**src/rtl/control_sequencer.sv**
```systemverilog
// Microcode sequencer for the 8-bit bus CPU: a T-state counter plus opcode/flag decode
// producing one active-high control word per clock, with sticky HLT.
module control_sequencer #(
  parameter int unsigned MAX_STEPS = 5,
  parameter bit          EARLY_END = 1'b1
) (
  input  logic       clk_i,
  input  logic       rst_i,
  input  logic [3:0] opcode_i,
  input  logic       carry_flag_i,
  input  logic       zero_flag_i,
  output logic [2:0] step_o,
  output logic       halted_o,
  output logic       mar_in_o,
  output logic       ram_in_o,
  output logic       ram_out_o,
  output logic       ir_out_o,
  output logic       ir_in_o,
  output logic       a_in_o,
  output logic       a_out_o,
  output logic       alu_out_o,
  output logic       alu_sub_o,
  output logic       b_in_o,
  output logic       out_in_o,
  output logic       flags_in_o,
  output logic       pc_inc_o,
  output logic       pc_out_o,
  output logic       pc_jump_o
);

  localparam logic [2:0] StT0 = 3'd0;
  localparam logic [2:0] StT1 = 3'd1;
  localparam logic [2:0] StT2 = 3'd2;
  localparam logic [2:0] StT3 = 3'd3;
  localparam logic [2:0] StT4 = 3'd4;
  localparam logic [2:0] LastStep = 3'(MAX_STEPS - 1);

  localparam int BitMarIn   = 14;
  localparam int BitRamIn   = 13;
  localparam int BitRamOut  = 12;
  localparam int BitIrOut   = 11;
  localparam int BitIrIn    = 10;
  localparam int BitAIn     = 9;
  localparam int BitAOut    = 8;
  localparam int BitAluOut  = 7;
  localparam int BitAluSub  = 6;
  localparam int BitBIn     = 5;
  localparam int BitOutIn   = 4;
  localparam int BitFlagsIn = 3;
  localparam int BitPcInc   = 2;
  localparam int BitPcOut   = 1;
  localparam int BitPcJump  = 0;

  logic [2:0]  step_q, step_d;
  logic        halted_q, halted_d;
  logic [14:0] word_raw, word;
  logic        halt_set;

  always_comb begin
    word_raw = '0;
    case (step_q)
      StT0: begin
        word_raw[BitPcOut] = 1'b1;
        word_raw[BitMarIn] = 1'b1;
      end
      StT1: begin
        word_raw[BitRamOut] = 1'b1;
        word_raw[BitIrIn]   = 1'b1;
        word_raw[BitPcInc]  = 1'b1;
      end
      default: begin
        case (opcode_i)
          4'h1, 4'h2, 4'h3, 4'h4: begin
            if (step_q == StT2) begin
              word_raw[BitIrOut] = 1'b1;
              word_raw[BitMarIn] = 1'b1;
            end else if (step_q == StT3) begin
              word_raw[BitRamOut] = (opcode_i != 4'h4);
              word_raw[BitAIn]    = (opcode_i == 4'h1);
              word_raw[BitBIn]    = (opcode_i == 4'h2) || (opcode_i == 4'h3);
              word_raw[BitAOut]   = (opcode_i == 4'h4);
              word_raw[BitRamIn]  = (opcode_i == 4'h4);
            end else if (step_q == StT4 && (opcode_i == 4'h2 || opcode_i == 4'h3)) begin
              word_raw[BitAluOut]  = 1'b1;
              word_raw[BitAIn]     = 1'b1;
              word_raw[BitFlagsIn] = 1'b1;
              word_raw[BitAluSub]  = (opcode_i == 4'h3);
            end
          end
          4'h5: if (step_q == StT2) begin
            word_raw[BitIrOut] = 1'b1;
            word_raw[BitAIn]   = 1'b1;
          end
          // Conditional jumps only look at the flags in T2.
          4'h6, 4'h7, 4'h8: begin
            if (step_q == StT2 && (opcode_i == 4'h6 || (opcode_i == 4'h7 && carry_flag_i) ||
                                   (opcode_i == 4'h8 && zero_flag_i))) begin
              word_raw[BitIrOut]  = 1'b1;
              word_raw[BitPcJump] = 1'b1;
            end
          end
          4'hE: if (step_q == StT2) begin
            word_raw[BitAOut]  = 1'b1;
            word_raw[BitOutIn] = 1'b1;
          end
          default: ;
        endcase
      end
    endcase
  end

  assign word     = (rst_i || halted_q) ? '0 : word_raw;
  assign halt_set = !halted_q && (step_q == StT2) && (opcode_i == 4'hF);

  always_comb begin
    halted_d = halted_q || halt_set;
    if (halted_q || halt_set) begin
      step_d = step_q;
    end else if (step_q == LastStep) begin
      step_d = StT0;
    end else if (EARLY_END && step_q >= StT2 && word_raw == '0) begin
      step_d = StT0;
    end else begin
      step_d = step_q + 3'd1;
    end
  end

  always_ff @(posedge clk_i or posedge rst_i) begin
    if (rst_i) begin
      step_q   <= StT0;
      halted_q <= 1'b0;
    end else begin
      step_q   <= step_d;
      halted_q <= halted_d;
    end
  end

  assign step_o     = step_q;
  assign halted_o   = halted_q;
  assign mar_in_o   = word[BitMarIn];
  assign ram_in_o   = word[BitRamIn];
  assign ram_out_o  = word[BitRamOut];
  assign ir_out_o   = word[BitIrOut];
  assign ir_in_o    = word[BitIrIn];
  assign a_in_o     = word[BitAIn];
  assign a_out_o    = word[BitAOut];
  assign alu_out_o  = word[BitAluOut];
  assign alu_sub_o  = word[BitAluSub];
  assign b_in_o     = word[BitBIn];
  assign out_in_o   = word[BitOutIn];
  assign flags_in_o = word[BitFlagsIn];
  assign pc_inc_o   = word[BitPcInc];
  assign pc_out_o   = word[BitPcOut];
  assign pc_jump_o  = word[BitPcJump];

endmodule

```
**config.mk**
```make
export PLATFORM = asap7
export DESIGN_NAME = control_sequencer
export DESIGN_NICKNAME = d
export VERILOG_FILES = /design/src/rtl/control_sequencer.sv
export SDC_FILE = /design/constraint.sdc
export NUM_CORES = 1
export LEC_CHECK = 0
export BUFFER_PORTS_ARGS = -buffer_cell BUFx4_ASAP7_75t_R
export CAP_MARGIN = 15
export CORE_MARGIN = 3
export CORE_UTILIZATION = 45
export CORNER = TC
export CTS_CLUSTER_SIZE = 8
export DETAILED_ROUTE_END_ITERATION = 7
export PLACE_DENSITY = 0.71
export SYNTH_ARGS = -nofsm -noshare
export SYNTH_HDL_FRONTEND = slang
export SYNTH_SLANG_ARGS = --single-unit
export TNS_END_PERCENT = 20
```
**constraint.sdc**
```tcl
# times in ps, capacitances in fF
create_clock -name clk_i -period 340 [get_ports clk_i]
set_input_delay 34 -clock clk_i [delete_from_list [all_inputs] [get_ports clk_i]]
set_output_delay 34 -clock clk_i [all_outputs]
set_load 0.5 [all_outputs]
```
==> reports/qor.yml, run 1 <==
sta:
  slew_headroom_pct: 74.40
  setup_violations: 0
  max_freq_ghz: 3.189
  rsz0062_at_grt: "false"
  period_minus_slack_ps: 313.6
  finalHoldViolCount: 0
  finalMaxSlewViolations: 0
  tightest_slew_ps: 81.91
  finClkSkew_ps: 1.113
  tns_ps: 0
  fin_crit_sh_pct: 92.22
grt:
  overflow: 0
  track_usage_pct: 2.732
  grt_max_degree: 12
  grt_pass1_wl_um: 384
  grt_pass1_vias: 778
synthesis:
  synth_cell_type_count: 30
  ys_ff_latch: 4
  avgSynthCellArea_um2: 0.1159
  netlist_area_um2: 8.806
  yosys_warnings: 1
  syn_inst: 76
  postSynth.asyncResetShare_pct: 100.0
  yosysSeqAreaShare_pct: 17.22
  dominantRegCellSynth: "DFFASRHQNx1"
cts:
  cts_setup_buffers: 0
  clk_pin_slew_ps: 9
  clock_latency_ps: 33
  clockRootBuffer: "BUFx2"
  numCtsBuffers: 3
  cts_resized: 0
  cts_hold_buf: 0
  ctsHtreeMaxLevel: 1
  cts_buffer_depth: 2
  tritoncts: "built"
  cts.sinks: 4
drt:
  wl_m3_um: 92
  drtPass1Iterations: 2
  routedLengthm2_um: 97
  antenna_left: 0
  drt_iter0_markers: 33
  finalWirelength_um: 247
  drt-vias-per-instance: 6.146
  wire_per_inst_um: 1.900
  wl_m4_um: 38
  post-route-drc-count: 0
  num_vias: 799
die:
  initial_utilization_pct: 49.71
  chipWidth_um: 10.42
  die-area_um2: 108.6
  pin_count: 27
  row_count: 15
  design.core.area_um2: 17.71
  chipHeight_um: 10.42
critical_path:
  path_max_fanout: 9
  regToRegEndpoint: "step_o[1]$_DFFE_PP0N_"
  cp.arrival_ps: 280
  path_class: "register to output pin"
  rrSetupSlack_ps: 66
  r2r-start: "step_o[0]$_DFFE_PP0N_"
  rr_worst_depth: 5
  required_ps: 306
  startpoint_type: "register"
  crit_path_end_kind: "output pin"
layout:
  final_util_pct: 66.83
  final_common_cell: "BUFx4"
  area_growth_pct: 34.44
  num-fill-cells: 111
  final_area_um2: 11.84
  fin_nets: 110
  multi_input_area_um2: 5.817
  antenna_cells: 0
  seqCellArea_um2: 1.516
  final_cell_mix: "BUFx4 (26), AND3x1 (9), INVx1 (8)"
  drive_gt1_share_pct: 58.00
pwr:
  power_w: 0.0001479
  pwr-share-comb_pct: 67.4
  intPower_w: 0.00008831
  p_sw_share_pct: 40.26
  clkPwrFrac_pct: 9.3
  ir_drop_mv: 5.128
  powerDensity_mw_per_mm2: 12490
  p_switching_w: 0.00005953
  seq_power_share_pct: 23.3
  leakagePower_nw: 11.16
placed_design:
  gp_congestion: 0.4804
  place_hpwl_um: 208.6
  numPortBuffers: 26
  placedInstanceArea_um2: 11.62
hold_path:
  min-delay-path-class: "primary input to asynchronous set/reset pin"
job:
  cap_violations: 0
outcome:
  run_status: "complete, no violations"
==> metrics by stage <==
stage	setup WS, ps	hold WS [ps]	std cells
final	26.45	13.54	130
after CTS	28.26	13.93	130
after global placement	66.79	48.36	127
after global routing	18.56	13.03	130
after detailed placement	65.24	48.48	127
after floorplan	93.54	22.43	79
==> metal layers <==
metal	up-vias	GRT usage, %	share of wire, %
M4	13	2.154	15
M2	422	5.835	39
M3	49	3.970	37
M6	0	0	0
M7	-	0	0
M5	0	1.693	7.7
M1	315	-	-
==> kinds of logic (layout without fill, tap and decap cells) <==
| logic type | count (synthesis) | count (layout) | share of synthesized area (%) |
|---|---|---|---|
| AOI/OAI and AO/OA | 20 | 20 | 27.65 |
| xor gates and xnor gates | 1 | 1 | 1.821 |
| buffers and inverters | 19 | 40 | 16.23 |
| DFF | 4 | 4 | 17.22 |
| other | 1 | 4 | 0.4967 |
| and+or+nand+nor | 31 | 31 | 36.59 |
==> worst max-delay path, stage by stage (launching register included) <==
cell	delay, ps
DFFASRHQNx1	87
INVx2	38
AND3x1	38
AND4x2	38
OR2x2	20
BUFx4	22
==> worst max-delay path by stage <==
stage / startpoint / end / slack, ps / depth (start not counted)
after CTS: step_o[0]$_DFFE_PP0N_ / a_out_o / 28 / 5
after detailed placement: step_o[0]$_DFFE_PP0N_ / a_out_o / 65 / 5
final: step_o[0]$_DFFE_PP0N_ / a_out_o / 26 / 5
after global placement: step_o[0]$_DFFE_PP0N_ / a_out_o / 67 / 5
after global routing: step_o[0]$_DFFE_PP0N_ / a_out_o / 19 / 5
after floorplan: step_o[0]$_DFFE_PP0N_ / step_o[1]$_DFFE_PP0N_ / 94 / 6
==> Yosys cell counts (all sizes together) (2+ instances only) <==
master	number	share of area, %
DFFASRHQN	4	17
AND4	8	9.9
INV	10	5.6
BUF	9	11
AND3	9	8.9
AND2	6	6.6
AO21	6	6.0
AO221	3	5.3
OA211	2	2.6
NOR2	2	2.0
OA21	4	4.6
OR2	3	3.0
==> power groups by stage <==
stage	Sequential, W	Clock (W)	Combinational [W]
6_report	0.0000344	0.0000138	0.0000997
5_1_grt	0.0000351	0.0000148	0.000106
4_1_cts	0.0000343	0.0000138	0.000101
3_5_place_dp	0.0000345	0	0.000101
3_3_place_gp	0.0000345	0	0.000101
2_1_floorplan	0.0000259	0	0.0000890
==> cell type report <==
| type | instances | area share [%] |
|---|---|---|
| Tie cell | 4 | 1.478 |
| Sequential cell | 4 | 12.81 |
| Multi-Input combinational cell | 52 | 49.14 |
| Tap cell | 30 | 7.389 |
| Timing Repair Buffer | 27 | 23.15 |
| Inverter | 10 | 4.187 |
| Clock buffer | 3 | 1.847 |
==> sequential cells by signal (all words and copies together) (netlist names) <==
register and count:
halted_o 1, step_o 3
Note: power is estimated with default switching activity, not from simulation.
==> run 2: changes to the inputs <==
--- a/config.mk
+++ b/config.mk
@@ -12,7 +12,7 @@
 export CORNER = TC
 export CTS_CLUSTER_SIZE = 8
 export DETAILED_ROUTE_END_ITERATION = 7
-export PLACE_DENSITY = 0.71
+export PLACE_DENSITY = 0.73
 export SYNTH_ARGS = -nofsm -noshare
 export SYNTH_HDL_FRONTEND = slang
 export SYNTH_SLANG_ARGS = --single-unit
==> reports/qor.yml, run 2 (synthesis gave the netlist of run 1 again) <==
outcome:
  run_status: "complete, no violations"  # unchanged
die:
  row_count: 15  # unchanged
  chipHeight_um: 10.42  # unchanged
  chipWidth_um: 10.42  # unchanged
  pin_count: 27  # unchanged
  design.core.area_um2: 17.71  # unchanged
  die-area_um2: 108.6  # unchanged
  initial_utilization_pct: 49.71  # unchanged
layout:
  fin_nets: 110  # unchanged
  drive_gt1_share_pct: 58.00  # unchanged
  final_common_cell: "BUFx4"  # unchanged
  final_area_um2: 11.84  # unchanged
  final_cell_mix: "BUFx4 (26), AND3x1 (9), INVx1 (8)"  # unchanged
  area_growth_pct: 34.44  # unchanged
  largest_reg_flops: 3  # unchanged
  antenna_cells: 0  # unchanged
sta:
  slew_headroom_pct: 76.11  # was 74.40%
  tightest_slew_ps: 76.45  # was 81.91 ps
  finalMaxSlewViolations: 0  # unchanged
  max_freq_ghz: 3.215  # was 3.189 GHz
  rsz0062_at_grt: "false"  # unchanged
  period_minus_slack_ps: 311.1  # was 313.6 ps
  tns_ps: 0  # unchanged
  finalWorstSetupSlack_ps: 28.94  # was 26.45 ps
  finalHoldViolCount: 0  # unchanged
  finClkSkew_ps: 1.303  # was 1.113 ps
  setup_violations: 0  # unchanged
  fin_crit_sh_pct: 91.49  # was 92.22%
drt:
  drtPass1Iterations: 2  # unchanged
  post-route-drc-count: 0  # unchanged
  drt_iter0_markers: 19  # was 33
  num_vias: 777  # was 799
  finalWirelength_um: 249  # was 247 µm
  drt-vias-per-instance: 5.977  # was 6.146
  wire_per_inst_um: 1.915  # was 1.900 µm
  antenna_left: 0  # unchanged
placed_design:
  place_hpwl_um: 217.1  # was 208.6 µm
  gp_congestion: 0.4831  # was 0.4804
  numPortBuffers: 26  # unchanged
  dp_slack_ps: 64.83  # was 65.24 ps
  placedInstanceArea_um2: 11.62  # unchanged
pwr:
  powerDensity_mw_per_mm2: 12500  # was 12,490 mW/mm²
  ir_drop_mv: 5.632  # was 5.128 mV
  leakagePower_nw: 11.16  # unchanged
critical_path:
  startpoint_type: "register"  # unchanged
  crit_path_end_kind: "output pin"  # unchanged
  required_ps: 306  # about the same
  path_max_fanout: 9  # unchanged
  regToRegEndpoint: "step_o[1]$_DFFE_PP0N_"  # unchanged
  path_class: "register to output pin"  # unchanged
  r2r-start: "step_o[0]$_DFFE_PP0N_"  # unchanged
  rr_worst_depth: 5  # unchanged
  rrSetupSlack_ps: 69  # was 66 ps
  cp.arrival_ps: 277  # was 280 ps
grt:
  grt_max_degree: 12  # unchanged
  overflow: 0  # unchanged
  grt_pass1_vias: 754  # was 778
  track_usage_pct: 2.769  # was 2.732%
  grt_pass1_wl_um: 384  # unchanged
cts:
  cts_resized: 0  # unchanged
  cts.sinks: 4  # unchanged
  tritoncts: "built"  # unchanged
  cts_setup_buffers: 0  # unchanged
  ctsHtreeMaxLevel: 1  # unchanged
  clockRootBuffer: "BUFx2"  # unchanged
  cts_hold_buf: 0  # unchanged
  numCtsBuffers: 3  # unchanged
  clk_pin_slew_ps: 9  # about the same
  cts_buffer_depth: 2  # unchanged
  clock_latency_ps: 34  # was 33 ps
job:
  cap_violations: 0  # unchanged
hold_path:
  min-delay-path-class: "primary input to asynchronous set/reset pin"  # unchanged
## run 2: cell counts in the layout (fill, tap and decap cells not counted)
No cell type changed its count.
## run 2: power breakdown
part           total [W]  switching (W)  internal [W]
Sequential     0.0000344      0.0000119     0.0000225
Combinational  0.0000997      0.0000428     0.0000569
Clock          0.0000139     0.00000503    0.00000885
Total           0.000148      0.0000597     0.0000883
## run 2: how the worst max path moves through the flow
stage / start / endpoint / slack (ps) / depth (start not counted)
finish: step_o[0]$_DFFE_PP0N_ / a_out_o / 29 / 5
detailed placement: step_o[0]$_DFFE_PP0N_ / a_out_o / 65 / 5
global placement: step_o[0]$_DFFE_PP0N_ / a_out_o / 67 / 5
floorplan: step_o[0]$_DFFE_PP0N_ / step_o[1]$_DFFE_PP0N_ / 94 / 6
global route: step_o[0]$_DFFE_PP0N_ / a_out_o / 20 / 5
CTS: step_o[0]$_DFFE_PP0N_ / a_out_o / 28 / 5
## run 2: per-layer routing
metal	part of all wire, %	routed length, µm	track usage, %	vias up
M1	-	-	-	315
M2	35	87	5.057	403
M3	43	107	4.990	41
M4	13	33	1.825	18
M5	8.4	21	1.803	0
M6	0	0	0	0
M7	0	0	0	-
## run 2: critical path, cell delays in order, from the launching register on
cell and delay [ps]:
DFFASRHQNx1 86, INVx2 36, AND3x1 38, AND4x2 39, OR2x2 21, BUFx4 22
## run 2: cell type report
class | count | area, µm²
Sequential cell | 4 | 1.516
Fill cell | 114 | 5.876
Inverter | 10 | 0.4957
Timing Repair Buffer | 27 | 2.741
Multi-Input combinational cell | 52 | 5.817
Tap cell | 30 | 0.8748
Tie cell | 4 | 0.1750
Clock buffer | 3 | 0.2187
## run 2: stage by stage
step	utilization (%)	hold WS, ps	std cells	power [W]
after floorplan	-	22.43	79	0.0001149
after global placement	65.60	48.44	127	0.0001359
after detailed placement	65.60	49.27	127	0.0001357
after CTS	66.83	13.76	130	0.0001499
after global routing	66.83	13.11	130	0.0001548
final	66.83	13.69	130	0.0001480
==> run 3: changes to the inputs <==
--- a/config.mk
+++ b/config.mk
@@ -8,11 +8,11 @@
 export BUFFER_PORTS_ARGS = -buffer_cell BUFx4_ASAP7_75t_R
 export CAP_MARGIN = 15
 export CORE_MARGIN = 3
-export CORE_UTILIZATION = 45
+export CORE_UTILIZATION = 44
 export CORNER = TC
 export CTS_CLUSTER_SIZE = 8
 export DETAILED_ROUTE_END_ITERATION = 7
-export PLACE_DENSITY = 0.73
+export PLACE_DENSITY = 0.74
 export SYNTH_ARGS = -nofsm -noshare
 export SYNTH_HDL_FRONTEND = slang
 export SYNTH_SLANG_ARGS = --single-unit
==> constraint.sdc (replaced) <==
# times in ps, capacitances in fF
create_clock -name clk_i -period 280 [get_ports clk_i]
set_input_delay 28 -clock clk_i [delete_from_list [all_inputs] [get_ports clk_i]]
set_output_delay 28 -clock clk_i [all_outputs]
set_load 0.5 [all_outputs]
==> reports/qor.yml, run 3 (synthesis gave the netlist of run 1 again) <==
critical_path:
  cp.arrival_ps: 252  # was 277 ps
  crit_path_end_kind: "output pin"  # unchanged
  cp_top_family: "simple AND/OR/NAND/NOR gates"  # unchanged
  path_buf_inv: 2  # unchanged
  startpoint_type: "register"  # unchanged
  path_class: "register to output pin"  # unchanged
  rrSetupSlack_ps: 19  # was 69 ps
  critPathMaxStageDelay_ps: 76  # was 86 ps
  path_max_fanout: 5  # was 9
  path_cells: "AND2x4 > AND5x2 > NAND3x1 > INVx1 > OR2x2 > BUFx4"  # was INVx2 > AND3x1 > AND4x2 > OR2x2 > BUFx4
  crit_path_top_delay_cell: "DFFASRHQNx1"  # unchanged
  required_ps: 252  # was 306 ps
layout:
  multi_input_area_um2: 6.051  # was 5.817 µm²
  final_common_cell: "BUFx4"  # unchanged
  final_cell_mix: "BUFx4 (25), BUFx3 (9), AND3x1 (8)"  # was BUFx4 (26), AND3x1 (9), INVx1 (8)
  fin_nets: 118  # was 110
  drive_gt1_share_pct: 62.96  # was 58.00%
  area_growth_pct: 45.70  # was 34.44%
  largest_reg_flops: 3  # unchanged
  seqCellArea_um2: 1.516  # unchanged
  num-fill-cells: 102  # was 114
  antenna_cells: 0  # unchanged
die:
  chipWidth_um: 10.47  # was 10.42 µm
  design.core.area_um2: 17.93  # was 17.71 µm²
  pin_count: 27  # unchanged
  initial_utilization_pct: 49.11  # was 49.71%
  chipHeight_um: 10.47  # was 10.42 µm
  die-area_um2: 109.7  # was 108.6 µm²
  row_count: 15  # unchanged
grt:
  grt_pass1_vias: 847  # was 754
  grt_pass1_wl_um: 421  # was 384 µm
  busiest_layer: "M2"  # unchanged
  grt.m3_usage_pct: 5.159  # was 4.990%
  grt_max_degree: 12  # unchanged
  grt_use_m2_pct: 5.418  # was 5.057%
  grtUsagem4_pct: 2.576  # was 1.825%
  overflow: 0  # unchanged
  track_usage_pct: 3.028  # was 2.769%
cts:
  clock_latency_ps: 34  # about the same
  clockRootBuffer: "BUFx2"  # unchanged
  numCtsBuffers: 3  # unchanged
  clk_pin_slew_ps: 9  # about the same
  tritoncts: "built"  # unchanged
  cts_buffer_depth: 2  # unchanged
  cts.sinks: 4  # unchanged
  ctsHtreeMaxLevel: 1  # unchanged
sta:
  finClkSkew_ps: 1.206  # was 1.303 ps
  fin_crit_sh_pct: 100.2
  slew_headroom_pct: 82.91  # was 76.11%
  finalHoldViolCount: 0  # unchanged
  finalMaxSlewViolations: 0  # unchanged
  setup_violations: 1  # was 0
  tightest_slew_ps: 54.69  # was 76.45 ps
  finalWorstSetupSlack_ps: -0.4511  # was 28.94 ps
  max_freq_ghz: 3.566
  rsz0062_at_grt: "true"  # was false
  period_minus_slack_ps: 280.5
drt:
  post-route-drc-count: 0  # unchanged
  wire_per_inst_um: 2.007  # was 1.915 µm
  drtPass1Iterations: 3  # was 2
  antenna_left: 0  # unchanged
  drt-vias-per-instance: 6.268  # was 5.977
  num_vias: 865  # was 777
  finalWirelength_um: 277  # was 249 µm
  drt_iter0_markers: 23  # was 19
placed_design:
  dp_slack_ps: 19.90  # was 64.83 ps
  numPortBuffers: 26  # unchanged
  gp_congestion: 0.4783  # was 0.4831
  place_hpwl_um: 222.3  # was 217.1 µm
pwr:
  p_switching_w: 0.00008183  # was 0.00005970 W
  leakagePower_nw: 12.63  # was 11.16 nW
  clkPwrFrac_pct: 8.3  # was 9.4%
  pwr-share-comb_pct: 73.6  # was 67.3%
  p_sw_share_pct: 39.25  # was 40.33%
  intPower_w: 0.0001267  # was 0.00008831 W
  powerDensity_mw_per_mm2: 16250  # was 12,500 mW/mm²
  seq_power_share_pct: 18.1  # was 23.3%
  power_w: 0.0002085  # was 0.0001480 W
  ir_drop_mv: 6.488  # was 5.632 mV
outcome:
  run_status: "finished, violations left"  # was complete, no violations
  violations: "setup timing"
job:
  cap_violations: 0  # unchanged
hold_path:
  min-delay-path-class: "primary input to asynchronous set/reset pin"  # unchanged
run 3: worst paths after layout:
| check | end | start | cells after the start |
|---|---|---|---|
| worst max-delay path | a_out_o | step_o[0]$_DFFE_PP0N_ | 6 |
| worst min-delay path | step_o[2]$_DFFE_PP0N_ | rst_i | 3 |
| worst max register to register | step_o[2]$_DFFE_PP0N_ | step_o[1]$_DFFE_PP0N_ | 6 |
| worst min register to register | step_o[0]$_DFFE_PP0N_ | halted_o$_DFF_PP0_ | 2 |
| max in group asynchronous | halted_o$_DFF_PP0_ | rst_i | 3 |
| min in group clk_i | halted_o$_DFF_PP0_ | opcode_i[0] | 2 |
run 3: power groups by stage:
stage	Sequential [W]	Combinational, W	Clock (W)
finish	0.0000378	0.000153	0.0000172
global route	0.0000387	0.000160	0.0000187
CTS	0.0000377	0.000149	0.0000175
detailed placement	0.0000385	0.000131	0
global placement	0.0000381	0.000132	0
floorplan	0.0000315	0.000108	0
run 3: worst reg2reg max path: stages (launching register included):
cell and delay, ps:
DFFASRHQNx1 70, INVx4 15, BUFx3 25, AND5x2 39, AO221x2 36, AO211x2 27, AO32x2 30
run 3: cell type report:
| cell class | count | area share [%] |
|---|---|---|
| Tie cell | 4 | 1.364 |
| Timing Repair Buffer | 35 | 27.16 |
| Tap cell | 30 | 6.818 |
| Inverter | 10 | 3.977 |
| Multi-Input combinational cell | 52 | 47.16 |
| Sequential cell | 4 | 11.82 |
| Clock buffer | 3 | 1.705 |
run 3: metrics by stage:
stage | TNS, ps | instances | area (µm²) | hold WS (ps) | util, %
2_1_floorplan | 0 | 79 | 8.938 | 16.43 | -
3_3_place_gp | 0 | 130 | 11.88 | 55.22 | 66.26
3_5_place_dp | 0 | 130 | 11.88 | 55.72 | 66.26
4_1_cts | 0 | 138 | 12.67 | 20.33 | 70.65
5_1_grt | -7.909 | 138 | 12.83 | 18.70 | 71.54
6_report | -0.4511 | 138 | 12.83 | 20.39 | 71.54
run 3: per-layer routing:
layer  wire length (µm)  vias to the layer above  share of wire, %
M3                  119                       59                43
M1                    -                      331                 -
M4                   42                       17                15
M6                    0                        0                 0
M2                   89                      458                32
M5                   25                        0               9.0
M7                    0                        -                 0
run 3: what timing repair did:
action | CTS | global route
gates resized for setup | 3 | 4
setup endpoints to repair | 2 | 4
pin swaps | 1 | 2
cloned | 0 | 0
hold endpoints to repair | 0 | 0
hold buffers | 0 | 0
setup buffers | 5 | 0
